<file path="src/rtl/exception_ctrl_if.sv">
// exception_ctrl_if: bundles the decode-stage flags, interrupt line, redirect
// outputs and MRS read path of the LEGv8 exception controller.
//   slave  modport : used by exception_ctrl (consumes flags, drives redirect/MRS)
//   master modport : used by the pipeline side (drives flags, consumes redirect/MRS)
interface exception_ctrl_if #(
  parameter int unsigned N = 64
);
  logic         valid_i;
  logic [N-1:0] pc_i;
  logic         not_an_instr_i;
  logic         eret_i;
  logic         irq_i;
  logic         irq_ack_o;
  logic         redirect_o;
  logic [N-1:0] redirect_pc_o;
  logic         flush_o;
  logic         in_handler_o;
  logic         fatal_o;
  logic [1:0]   mrs_sel_i;
  logic [N-1:0] mrs_data_o;

  modport slave (
    input  valid_i, pc_i, not_an_instr_i, eret_i, irq_i, mrs_sel_i,
    output irq_ack_o, redirect_o, redirect_pc_o, flush_o, in_handler_o,
           fatal_o, mrs_data_o
  );

  modport master (
    output valid_i, pc_i, not_an_instr_i, eret_i, irq_i, mrs_sel_i,
    input  irq_ack_o, redirect_o, redirect_pc_o, flush_o, in_handler_o,
           fatal_o, mrs_data_o
  );
endinterface

</file>
<file path="src/rtl/exception_ctrl.sv">
// exception_ctrl: sequences exception entry/return for the LEGv8 core.
// Captures the faulting PC (ELR) and a syndrome (ESR), redirects fetch to
// VECTOR_ADDR with a flush, returns to ELR on ERET, and latches a sticky
// fatal flag on a fault taken inside the handler.
// Ports:
//   clk   - clock, rising edge
//   reset - synchronous, active-high
//   bus   - exception_ctrl_if.slave: valid_i, pc_i, not_an_instr_i, eret_i,
//           irq_i, mrs_sel_i in; irq_ack_o, redirect_o, redirect_pc_o,
//           flush_o, in_handler_o, fatal_o, mrs_data_o out
module exception_ctrl #(
  parameter int unsigned  N           = 64,
  parameter logic [N-1:0] VECTOR_ADDR = 64'h00000000000000D8
) (
  input  logic                  clk,
  input  logic                  reset,
  exception_ctrl_if.slave       bus
);

  typedef enum logic [2:0] {
    RUN,
    TAKE,
    HANDLER,
    RET,
    HALT
  } state_t;

  localparam logic [3:0] ESR_UNDEF = 4'h1;
  localparam logic [3:0] ESR_IRQ   = 4'h2;
  localparam logic [3:0] ESR_ERET  = 4'h3;
  localparam logic [3:0] ESR_FATAL = 4'hF;

  state_t       r_state;
  logic [N-1:0] r_elr;
  logic [3:0]   r_esr;
  logic         r_fatal;

  state_t       w_state_nxt;
  logic [N-1:0] w_elr_nxt;
  logic [3:0]   w_esr_nxt;
  logic         w_fatal_nxt;
  logic         w_irq_ack;
  logic         w_redirect;
  logic         w_flush;
  logic [N-1:0] w_redirect_pc;
  logic         w_in_handler;
  logic         w_undef;
  logic         w_eret;
  logic [N-1:0] w_mrs_data;

  // Instruction-sourced flags only count when the stage holds a real instruction.
  assign w_undef = bus.valid_i & bus.not_an_instr_i;
  assign w_eret  = bus.valid_i & bus.eret_i;

  always_ff @(posedge clk) begin
    if (reset) begin
      r_state <= RUN;
      r_elr   <= '0;
      r_esr   <= '0;
      r_fatal <= 1'b0;
    end else begin
      r_state <= w_state_nxt;
      r_elr   <= w_elr_nxt;
      r_esr   <= w_esr_nxt;
      r_fatal <= w_fatal_nxt;
    end
  end

  always_comb begin
    w_state_nxt   = r_state;
    w_elr_nxt     = r_elr;
    w_esr_nxt     = r_esr;
    w_fatal_nxt   = r_fatal;
    w_irq_ack     = 1'b0;
    w_redirect    = 1'b0;
    w_flush       = 1'b0;
    w_redirect_pc = '0;
    w_in_handler  = 1'b0;
    unique case (r_state)
      RUN: begin
        // Undefined opcode beats ERET, and any instruction exception beats IRQ.
        if (w_undef) begin
          w_elr_nxt   = bus.pc_i;
          w_esr_nxt   = ESR_UNDEF;
          w_state_nxt = TAKE;
        end else if (w_eret) begin
          w_elr_nxt   = bus.pc_i;
          w_esr_nxt   = ESR_ERET;
          w_state_nxt = TAKE;
        end else if (bus.irq_i) begin
          w_elr_nxt   = bus.pc_i;
          w_esr_nxt   = ESR_IRQ;
          w_irq_ack   = 1'b1;
          w_state_nxt = TAKE;
        end
      end
      TAKE: begin
        w_redirect    = 1'b1;
        w_flush       = 1'b1;
        w_redirect_pc = VECTOR_ADDR;
        w_state_nxt   = HANDLER;
      end
      HANDLER: begin
        w_in_handler = 1'b1;
        // IRQ is masked here; the source keeps it pending until RUN.
        if (w_undef) begin
          w_esr_nxt   = ESR_FATAL;
          w_fatal_nxt = 1'b1;
          w_state_nxt = HALT;
        end else if (w_eret) begin
          w_state_nxt = RET;
        end
      end
      RET: begin
        w_redirect    = 1'b1;
        w_flush       = 1'b1;
        w_redirect_pc = r_elr;
        w_state_nxt   = RUN;
      end
      HALT: begin
        w_state_nxt = HALT;
      end
      default: begin
        w_state_nxt = RUN;
      end
    endcase
  end

  always_comb begin
    w_mrs_data = '0;
    unique case (bus.mrs_sel_i)
      2'b00:   w_mrs_data = r_elr;
      2'b01:   w_mrs_data = {{(N-4){1'b0}}, r_esr};
      2'b10:   w_mrs_data = {{(N-2){1'b0}}, r_fatal, w_in_handler};
      default: w_mrs_data = '0;
    endcase
  end

  // The ack is a combinational pulse; suppress it while reset is overriding the FSM.
  assign bus.irq_ack_o     = w_irq_ack & ~reset;
  assign bus.redirect_o    = w_redirect;
  assign bus.flush_o       = w_flush;
  assign bus.redirect_pc_o = w_redirect_pc;
  assign bus.in_handler_o  = w_in_handler;
  assign bus.fatal_o       = r_fatal;
  assign bus.mrs_data_o    = w_mrs_data;

endmodule

</file>
<file path="src/flat_wrapper.sv">
// flat-port wrapper written by rule: the top's interface ports become plain ports
module exception_ctrl_flat 
#(
  parameter int unsigned  N           = 64,
  parameter logic [N-1:0] VECTOR_ADDR = 64'h00000000000000D8
)
  (clk, reset, bus_valid_i, bus_pc_i, bus_not_an_instr_i, bus_eret_i, bus_irq_i, bus_mrs_sel_i, bus_irq_ack_o, bus_redirect_o, bus_redirect_pc_o, bus_flush_o, bus_in_handler_o, bus_fatal_o, bus_mrs_data_o);
  exception_ctrl_if #(.N(N)) bus_i ();
  input  logic clk;
  input  logic reset;
  input wire logic [$bits(bus_i.valid_i)-1:0] bus_valid_i;
  input wire logic [$bits(bus_i.pc_i)-1:0] bus_pc_i;
  input wire logic [$bits(bus_i.not_an_instr_i)-1:0] bus_not_an_instr_i;
  input wire logic [$bits(bus_i.eret_i)-1:0] bus_eret_i;
  input wire logic [$bits(bus_i.irq_i)-1:0] bus_irq_i;
  input wire logic [$bits(bus_i.mrs_sel_i)-1:0] bus_mrs_sel_i;
  output wire logic [$bits(bus_i.irq_ack_o)-1:0] bus_irq_ack_o;
  output wire logic [$bits(bus_i.redirect_o)-1:0] bus_redirect_o;
  output wire logic [$bits(bus_i.redirect_pc_o)-1:0] bus_redirect_pc_o;
  output wire logic [$bits(bus_i.flush_o)-1:0] bus_flush_o;
  output wire logic [$bits(bus_i.in_handler_o)-1:0] bus_in_handler_o;
  output wire logic [$bits(bus_i.fatal_o)-1:0] bus_fatal_o;
  output wire logic [$bits(bus_i.mrs_data_o)-1:0] bus_mrs_data_o;
  assign bus_i.valid_i = bus_valid_i;
  assign bus_i.pc_i = bus_pc_i;
  assign bus_i.not_an_instr_i = bus_not_an_instr_i;
  assign bus_i.eret_i = bus_eret_i;
  assign bus_i.irq_i = bus_irq_i;
  assign bus_i.mrs_sel_i = bus_mrs_sel_i;
  assign bus_irq_ack_o = bus_i.irq_ack_o;
  assign bus_redirect_o = bus_i.redirect_o;
  assign bus_redirect_pc_o = bus_i.redirect_pc_o;
  assign bus_flush_o = bus_i.flush_o;
  assign bus_in_handler_o = bus_i.in_handler_o;
  assign bus_fatal_o = bus_i.fatal_o;
  assign bus_mrs_data_o = bus_i.mrs_data_o;
  exception_ctrl #(.N(N), .VECTOR_ADDR(VECTOR_ADDR)) u_core (.clk(clk), .reset(reset), .bus(bus_i));
endmodule
</file>
<file path="config.mk">
export PLATFORM = ihp-sg13g2
export DESIGN_NAME = exception_ctrl_flat
export DESIGN_NICKNAME = d
export VERILOG_FILES = /design/src/rtl/exception_ctrl_if.sv /design/src/rtl/exception_ctrl.sv /design/src/flat_wrapper.sv
export SDC_FILE = /design/constraint.sdc
export NUM_CORES = 1
export LEC_CHECK = 0
export ABC_AREA = 1
export BUFFER_PORTS_ARGS = -buffer_cell sg13g2_buf_2
export CAP_MARGIN = 10
export CORE_UTILIZATION = 49
export DETAILED_ROUTE_END_ITERATION = 8
export GPL_TIMING_DRIVEN = 0
export PLACE_DENSITY = 0.84
export SLEW_MARGIN = 15
export SYNTH_ARGS = -nofsm -noshare
export SYNTH_HDL_FRONTEND = slang
export SYNTH_SLANG_ARGS = --single-unit
export TNS_END_PERCENT = 50
</file>
<file path="constraint.sdc">
create_clock -name clk -period 1.45 [get_ports clk]
set_clock_uncertainty 0.15 [all_clocks]
set_input_delay 0.0725 -clock clk [delete_from_list [all_inputs] [get_ports clk]]
set_output_delay 0.0725 -clock clk [all_outputs]
set_load 0.01 [all_outputs]
</file>
==> flow_summary.json, run 1 <==
{
  "netlist_area_mm2": 0.00742,
  "period_share_pct": 99.0,
  "drt-wirelength-per-cell_um": 26.4,
  "die_width_um": 158,
  "first_iter_violations": 422,
  "max_freq_ghz": 0.697,
  "area_growth_pct": 62.5,
  "drt-total-wl_um": 25200,
  "nWellTaps": 0,
  "path_class": "reg2out",
  "clk_latency_ns": 0.33,
  "yosysWarnings": 1,
  "reg2regPathDepth": 10,
  "core.rowCount": 32,
  "cp_top_family": "buffers and inverters",
  "die-area_mm2": 0.0250,
  "whs_path_depth": 6,
  "grt_pass1_wl_um": 36500,
  "cts.path.max_buffers": 2,
  "wl_metal4_um": 1750,
  "critPathRequiredTime_ns": 1.23,
  "hold_violations": 0,
  "clk_pin_slew_ns": 0.03,
  "rsz0062_at_grt": "true",
  "die_y_um": 158,
  "crit_slowest_cell": "dfrbpq_2",
  "cp.depth": 8,
  "h-tree-depth": 4,
  "tightestPinTransition_ns": 0.271,
  "hpwl_um": 17900,
  "p_per_area_mw_per_mm2": 552,
  "ant_nets": 0,
  "finalWeightedCongestion": 0.564,
  "num-nets-final": 1020,
  "grt.total_usage_pct": 13.3,
  "detail_route.vias_per_cell": 5.34,
  "ys_seq_elements": 71,
  "grt_util_metal3_pct": 17.9,
  "fin_util_pct": 81.4,
  "gr-total-overflow": 0,
  "cts_buffers": 17,
  "grt-busiest-layer": "Metal2",
  "port_buffers": 203,
  "final_max_slew_viol_count": 0,
  "cp_max_fo": 8,
  "ios": 205,
  "n_antenna_cell": 0,
  "start_util_pct": 50.1,
  "path_cells": "inv_2 -> nor2_2 -> nand2_2 -> buf_8 -> buf_2 -> buf_8 -> nor2_1 -> buf_2",
  "endpoint_kind": "output port",
  "syn_inst": 543,
  "setup_viol": 0,
  "synth-seq-area-share_pct": 46.9,
  "critPathBufInv": 5,
  "total_power_w": 0.00666,
  "layout-drive-gt1-share_pct": 35.5,
  "cts_root_buffer": "buf_4",
  "cts_tree": "done",
  "dp_cells": 849,
  "syn_avg_cell_area_um2": 13.7,
  "design_area_mm2": 0.0121,
  "vdd_drop_max_mv": 12.0,
  "placed_area_mm2": 0.0100,
  "drc": 0,
  "finalSetupTns_ns": 0,
  "use_metal4_pct": 0.861,
  "grt_pass1_vias": 4965,
  "maxCapViolCount": 0,
  "synth_cell_types": 20,
  "cp_data_arrival_time_ns": 1.21,
  "antenna_found_initial": 0,
  "coreArea_mm2": 0.0148,
  "via_count": 5101,
  "violations": "max-fanout violations",
  "metal2_length_um": 13900,
  "grt_max_degree": 17,
  "numClockSinks": 71,
  "wl_metal3_um": 9580,
  "worst_path_largest_cell_delay_ns": 0.20,
  "leakage_nw": 283,
  "firstDrtPassIters": 5,
  "period_minus_slack_ns": 1.43,
  "run_status": "finished, violations left",
  "startpoint_type": "flop",
  "relSlewSlack_pct": 89.2,
  "min_path_type": "in2reg",
  "stdcell_count": 955,
  "drv_fanout": 1,
  "metal2_usage_pct": 36.5
}
[placed cells by master, fill, tap and decap left out, drive strengths merged]
cell	netlist	final
nand2b	1	1
buf	37	297
nand2	12	12
nor3	68	68
tiehi	1	71
nor2b	4	4
o21ai	4	4
inv	74	83
nor4	1	1
or2	1	1
dfrbpq	71	71
dlygate4sd3	0	73
nand3	10	10
a21oi	8	8
nor2	251	251
[metal layers]
metal   part of all wire [%]  vias to the layer above
Metal1                     -                     2446
Metal2                    55                     2375
Metal3                    38                      280
Metal4                   6.9                        0
Metal5                     0                        -
[through the flow]
step | hold WS [ns] | setup WS [ns]
global route | 0.109 | -0.0464
floorplan | 0.0454 | 0.389
global placement | 0.113 | 0.151
finish | 0.0915 | 0.0152
CTS | 0.0231 | 0.000619
detailed placement | 0.117 | -0.300
[registers in the layout, indices dropped and copies added (netlist names)]
register and count:
u_core.r_elr 64, u_core.bus.fatal_o 1, u_core.r_state 3, u_core.r_esr 3
[cells by family after synthesis]
| family | Yosys count | share of synthesized area (%) |
|---|---|---|
| and+or+nand+nor | 348 | 40.4 |
| buffers and inverters | 111 | 11.2 |
| DFF | 71 | 46.9 |
| AOI/OAI and AO/OA | 12 | 1.47 |
| other | 1 | 0.0978 |
[synthesized netlist by cell type, drive strengths merged]
cell type | number | area, um2
or2 | 1 | 9.07
inv | 74 | 408
nor4 | 1 | 10.9
nor3 | 68 | 922
dfrbpq | 71 | 3480
nand2b | 1 | 14.5
tiehi | 1 | 7.26
buf | 37 | 419
nor2 | 251 | 1820
nor2b | 4 | 36.3
nand2 | 12 | 90.7
a21oi | 8 | 72.6
o21ai | 4 | 36.3
nand3 | 10 | 90.7
[what timing repair did]
| action | 4_1_cts | 5_1_grt |
|---|---|---|
| hold buffers | 73 | 0 |
| hold endpoints to repair | 70 | 0 |
| resized for setup | 29 | 52 |
| setup endpoints to repair | 107 | 100 |
| pin swaps | 3 | 4 |
| setup buffers | 4 | 4 |
[final timing paths]
path | slack [ns] | startpoint | end
min | 0.09 | bus_valid_i | u_core.r_esr[0]
max | 0.02 | u_core.r_state[0] | bus_redirect_pc_o[46]
min reg2reg | 0.16 | u_core.r_elr[38] | u_core.r_elr[38]
max reg2reg | 0.06 | u_core.r_state[1] | u_core.r_elr[7]
[tightest hold or removal path, stage by stage]
cell     delay (ns)
buf_2          0.06
nand2_1        0.09
nand2_1        0.09
or2_1          0.09
o21ai_1        0.06
nor2_1         0.05
[layout make-up]
class	count	area, um2
timing repair buffer	316	3490
sequential	71	3480
multi-input combinational	360	3210
fill	580	2750
tie	71	515
buffer	37	506
inverter	74	412
clock buffer	17	392
clock inverter	9	49.0
[where the power goes]
group	total [W]	switching (W)	internal (W)
combinational	0.00193	0.00107	0.000858
sequential	0.00331	0.000136	0.00318
clock	0.00142	0.000569	0.000849
(Power assumes the default switching activity.)
==> inputs of run 2 (changes only) <==
--- a/config.mk
+++ b/config.mk
@@ -8,10 +8,11 @@
 export ABC_AREA = 1
 export BUFFER_PORTS_ARGS = -buffer_cell sg13g2_buf_2
 export CAP_MARGIN = 10
-export CORE_UTILIZATION = 49
+export CORE_UTILIZATION = 50
+export CTS_BUF_LIST = sg13g2_buf_4
 export DETAILED_ROUTE_END_ITERATION = 8
 export GPL_TIMING_DRIVEN = 0
-export PLACE_DENSITY = 0.84
+export PLACE_DENSITY = 0.86
 export SLEW_MARGIN = 15
 export SYNTH_ARGS = -nofsm -noshare
 export SYNTH_HDL_FRONTEND = slang
==> run 2 against run 1 <==
The flow still finishes with violations (max-fanout violations). Final cell count fell by 1.0%. Non-clock buffer count fell by 10. Count of clock-buffer cells in the layout did not move. Die area fell by 1.6%. Highest routed layer unchanged. Global-route usage fell by 0.59 points. Utilization barely moved. Sequential share of layout area rose by 1.1 points.
==> flow_summary.json, run 2 (same netlist as run 1, synthesis figures left out) <==
{
  "cts_buffers": 17,
  "cp_max_fo": 8,
  "rr_startpoint": "u_core.r_state[1]",
  "switching_share_pct": 26.7,
  "layout-drive-gt1-share_pct": 33.2,
  "cp_data_arrival_time_ns": 1.38,
  "detail_route.vias_per_cell": 5.12,
  "placed_area_mm2": 0.0100,
  "maxCapViolCount": 0,
  "grt_pass1_vias": 4832,
  "antenna_found_initial": 0,
  "cts_root_buffer": "buf_4",
  "total_power_w": 0.00604,
  "drv_fanout": 1,
  "final_max_slew_viol_count": 0,
  "drc": 0,
  "ios": 205,
  "hold_violations": 0,
  "via_count": 4841,
  "finalWeightedCongestion": 0.589,
  "r2r_end": "u_core.r_elr[41]",
  "clk_latency_ns": 0.28,
  "dp_cells": 848,
  "drt-total-wl_um": 23700,
  "max_freq_ghz": 0.725,
  "leakage_nw": 266,
  "top_register": "u_core.r_elr",
  "min-delay-start": "bus_valid_i",
  "largest_registers": "u_core.r_elr x64, u_core.r_esr x3, u_core.r_state x3",
  "num-nets-final": 1010,
  "startpoint_type": "flop",
  "firstDrtPassIters": 4,
  "cts_tree": "done",
  "die_width_um": 157,
  "grt.total_usage_pct": 12.7,
  "vdd_drop_max_mv": 14.5,
  "grt_pass1_wl_um": 34600,
  "whs_path_depth": 5,
  "pwr-share-comb_pct": 30.2,
  "ant_nets": 0,
  "stdcell_count": 945,
  "drt-wirelength-per-cell_um": 25.0,
  "power_frac_seq_pct": 54.7,
  "tightestPinTransition_ns": 0.304,
  "final_cell_mix": "nor2_1, buf_2, inv_1",
  "r2r_slack_ns": 0.07,
  "nWellTaps": 0,
  "register_area_mm2": 0.00348,
  "first_iter_violations": 328,
  "period_share_pct": 95.1,
  "largest_reg_flops": 64,
  "start_util_pct": 52.1,
  "multi_input_area_mm2": 0.00313,
  "path_class": "reg2reg",
  "fill_cells": 554,
  "die_y_um": 157,
  "pwr-share-clk_pct": 15.2,
  "relSlewSlack_pct": 87.9,
  "numClockSinks": 71,
  "p_per_area_mw_per_mm2": 521,
  "clk_pin_slew_ns": 0.04,
  "period_minus_slack_ns": 1.38,
  "min_path_type": "in2reg",
  "grt_max_degree": 17,
  "coreArea_mm2": 0.0142,
  "holdWs_ns": 0.0316,
  "area_growth_pct": 56.2,
  "port_buffers": 203,
  "finalSetupTns_ns": 0,
  "run_status": "finished, violations left",
  "endpoint_kind": "flop",
  "die-area_mm2": 0.0246,
  "hpwl_um": 17500,
  "hold_path_end": "u_core.r_state[0]",
  "p_switching_w": 0.00162,
  "core.rowCount": 31,
  "n_antenna_cell": 0,
  "design_area_mm2": 0.0116,
  "critPathRequiredTime_ns": 1.46,
  "violations": "max-fanout violations",
  "p_int_w": 0.00443,
  "setup_viol": 0,
  "final_common_cell": "nor2_1",
  "h-tree-depth": 4,
  "reg2regPathDepth": 9,
  "cts.path.max_buffers": 2,
  "gr-total-overflow": 0
}
run 2: changes by cell type in the layout (fill, tap and decap cells not counted), sizes merged:
cell and change:
buf -4, dlygate4sd3 -6
run 2: critical path, cell delays in order (launching register included):
cell      delay [ns]
dfrbpq_1        0.17
buf_4           0.09
nor3_2          0.13
nand2_2         0.11
buf_4           0.10
buf_1           0.08
buf_2           0.09
buf_1           0.16
nor2_1          0.12
nor3_1          0.07
run 2: cell type report:
cell class	instances	area share, %
tie	71	4.45
clock buffer	17	2.13
timing repair buffer	307	28.7
sequential	71	30.0
clock inverter	9	0.423
buffer	36	3.76
inverter	74	3.54
multi-input combinational	360	27.0
run 2: layer usage:
| metal | wire, um | vias up | track usage, % |
|---|---|---|---|
| Metal4 | 1400 | 0 | 1.19 |
| Metal3 | 9470 | 193 | 17.6 |
| Metal2 | 12800 | 2225 | 33.8 |
| Metal1 | - | 2423 | - |
| Metal5 | 0 | - | 0 |
run 2: timing repair:
action	CTS	global route
setup buffers	4	0
endpoints found under the hold margin	69	0
hold buffers	67	0
gates resized for setup	18	28
pin swaps	3	2
endpoints found under the setup margin	107	83
run 2: how the worst max path moves through the flow:
stage,startpoint,endpoint,slack [ns]
finish,u_core.r_state[1],u_core.r_elr[41],0.07
global route,u_core.r_state[0],bus_redirect_pc_o[8],-0.03
CTS,reset,bus_irq_ack_o,0.002
detailed placement,u_core.r_state[1],u_core.r_elr[50],-0.25
global placement,u_core.r_state[0],bus_redirect_pc_o[63],0.17
floorplan,u_core.r_state[1],u_core.r_elr[10],0.39
run 2: stage by stage:
step | utilization, % | worst slack, ns
2_1_floorplan | - | 0.389
3_3_place_gp | 68.6 | 0.167
3_5_place_dp | 70.3 | -0.249
4_1_cts | 80.7 | 0.00167
5_1_grt | 81.4 | -0.0263
6_report | 81.4 | 0.0716
run 2: power groups by stage:
stage | clock network, W | logic (W) | registers [W]
5_1_grt | 0.00101 | 0.00199 | 0.00333
4_1_cts | 0.000932 | 0.00172 | 0.00330
3_5_place_dp | 0 | 0.00156 | 0.00333
3_3_place_gp | 0 | 0.00143 | 0.00331
6_report | 0.000916 | 0.00182 | 0.00330
2_1_floorplan | 0 | 0.00102 | 0.00329
==> inputs of run 3 (changes only) <==
--- a/config.mk
+++ b/config.mk
@@ -11,7 +11,6 @@
 export CORE_UTILIZATION = 50
 export CTS_BUF_LIST = sg13g2_buf_4
 export DETAILED_ROUTE_END_ITERATION = 8
-export GPL_TIMING_DRIVEN = 0
 export PLACE_DENSITY = 0.86
 export SLEW_MARGIN = 15
 export SYNTH_ARGS = -nofsm -noshare
==> run 3 against run 2 <==
The run still ends with max-fanout violations unresolved. First-iteration DRC count increased by 18%. Sequential power about the same. Register-to-register slack improved by 0.08 ns. Die area unchanged. Sequential share of layout area increased by 0.71 points. Critical path type is now reg2out. Largest power group unchanged.
==> flow_summary.json, run 3 (same netlist as run 1, synthesis figures left out) <==
{
  "final_max_slew_viol_count": 0,
  "leakage_nw": 271,
  "port_buffers": 204,
  "whs_path_depth": 5,
  "area_growth_pct": 52.6,
  "finalWeightedCongestion": 0.603,
  "clk_latency_ns": 0.28,
  "drt-total-wl_um": 22100,
  "period_minus_slack_ns": 1.37,
  "detail_route.vias_per_cell": 5.11,
  "coreArea_mm2": 0.0142,
  "startpoint_type": "flop",
  "firstDrtPassIters": 5,
  "reg2regPathDepth": 6,
  "grt.total_usage_pct": 11.8,
  "antenna_found_initial": 0,
  "power_frac_seq_pct": 56.8,
  "grt_pass1_vias": 4688,
  "largest_reg_flops": 64,
  "p_per_area_mw_per_mm2": 516,
  "violations": "max-fanout violations",
  "via_count": 4785,
  "ant_nets": 0,
  "core.rowCount": 31,
  "switching_share_pct": 26.8,
  "hpwl_um": 16100,
  "cp_data_arrival_time_ns": 1.15,
  "min_path_type": "in2reg",
  "setup_viol": 0,
  "h-tree-depth": 4,
  "period_share_pct": 94.6,
  "cp_max_fo": 5,
  "largest_registers": "u_core.r_elr x64, u_core.r_esr x3, u_core.r_state x3",
  "drt-wirelength-per-cell_um": 23.5,
  "drv_fanout": 1,
  "layout-drive-gt1-share_pct": 30.8,
  "drc": 0,
  "start_util_pct": 52.1,
  "hold_violations": 0,
  "grt_pass1_wl_um": 32900,
  "nWellTaps": 0,
  "gr-total-overflow": 0,
  "cts_tree": "done",
  "pwr-share-clk_pct": 15.8,
  "die-area_mm2": 0.0246,
  "relSlewSlack_pct": 89.9,
  "die_y_um": 157,
  "numClockSinks": 71,
  "first_iter_violations": 386,
  "maxCapViolCount": 0,
  "final_cell_mix": "nor2_1, buf_2, inv_1",
  "p_switching_w": 0.00156,
  "top_register": "u_core.r_elr",
  "critPathRequiredTime_ns": 1.23,
  "run_status": "finished, violations left",
  "cts_buffers": 17,
  "grt_max_degree": 17,
  "cts_root_buffer": "buf_4",
  "max_freq_ghz": 0.729,
  "pwr-share-comb_pct": 27.4,
  "die_width_um": 157,
  "ios": 205,
  "tightestPinTransition_ns": 0.254,
  "vdd_drop_max_mv": 13.8,
  "p_int_w": 0.00428,
  "n_antenna_cell": 0,
  "cts.path.max_buffers": 2,
  "num-nets-final": 1002,
  "clk_pin_slew_ns": 0.04,
  "path_class": "reg2out",
  "endpoint_kind": "output port",
  "fin_util_pct": 79.5,
  "finalSetupTns_ns": 0,
  "final_common_cell": "nor2_1"
}
==> run 3: changes by cell type in the layout (fill, tap and decap cells not counted) <==
cell / previous run / this run
inv_2: 1 / 0
buf_4: 33 / 20
nor2_2: 6 / 1
buf_1: 33 / 42
dlygate4sd3_1: 67 / 69
inv_1: 81 / 82
nor2_1: 245 / 250
buf_8: 9 / 2
buf_2: 218 / 219
==> run 3: area by class of cell <==
type,count,area [um2]
fillers,588,2910
tie cells,71,515
multi-input cells,360,3110
clock inverters,9,49.0
inverters,74,408
flip-flops and latches,71,3480
clock buffers,17,247
repair buffers,335,3510
==> run 3: timing repair <==
item,in CTS,in global routing
resized for setup,6,9
hold endpoints to repair,67,0
setup buffers,1,1
hold buffers,69,0
endpoints found under the setup margin,60,52
pin swaps,1,1
==> run 3: stage by stage <==
stage / instances / hold slack [ns] / worst slack [ns] / power, W / cell area, um2
CTS: 936 / 0.0130 / 0.0412 / 0.00581 / 11300
global route: 937 / 0.0423 / -0.0257 / 0.00614 / 11300
finish: 937 / 0.0348 / 0.0786 / 0.00584 / 11300
detailed placement: 840 / 0.116 / 0.0936 / 0.00477 / 9840
floorplan: 613 / 0.0454 / 0.389 / 0.00431 / 7930
global placement: 840 / 0.111 / 0.153 / 0.00469 / 9840
==> run 3: final timing paths <==
kind                                         from               endpoint  slack [ns]
worst max register to register  u_core.r_state[1]       u_core.r_elr[60]        0.15
worst min-delay path                   bus_eret_i      u_core.r_state[0]        0.03
worst min register to register   u_core.r_elr[63]       u_core.r_elr[63]        0.17
worst max-delay path            u_core.r_state[0]  bus_redirect_pc_o[30]        0.08
==> run 3: layer usage <==
layer   share of wire (%)  wire, um  global-route usage, %  vias up
Metal1                  -         -                      -     2400
Metal2                 54     12000                   32.3     2188
Metal3                 40      8860                   16.3      197
Metal4                5.3      1180                  0.649        0
Metal5                  0         0                      0        -
==> run 3: power by group through the flow <==
stage	clock, W	combinational [W]	sequential (W)
after CTS	0.000941	0.00156	0.00331
after detailed placement	0	0.00143	0.00334
after floorplan	0	0.00102	0.00329
after global placement	0	0.00136	0.00333
after global routing	0.00102	0.00178	0.00334
final	0.000925	0.00160	0.00332
==> run 3: worst max-delay path: stages, from the launching register on <==
cell and delay, ns:
dfrbpq_2 0.21, inv_1 0.07, nor2_2 0.09, nand2_2 0.08, buf_4 0.11, buf_1 0.11, nor2_1 0.09, buf_2 0.11
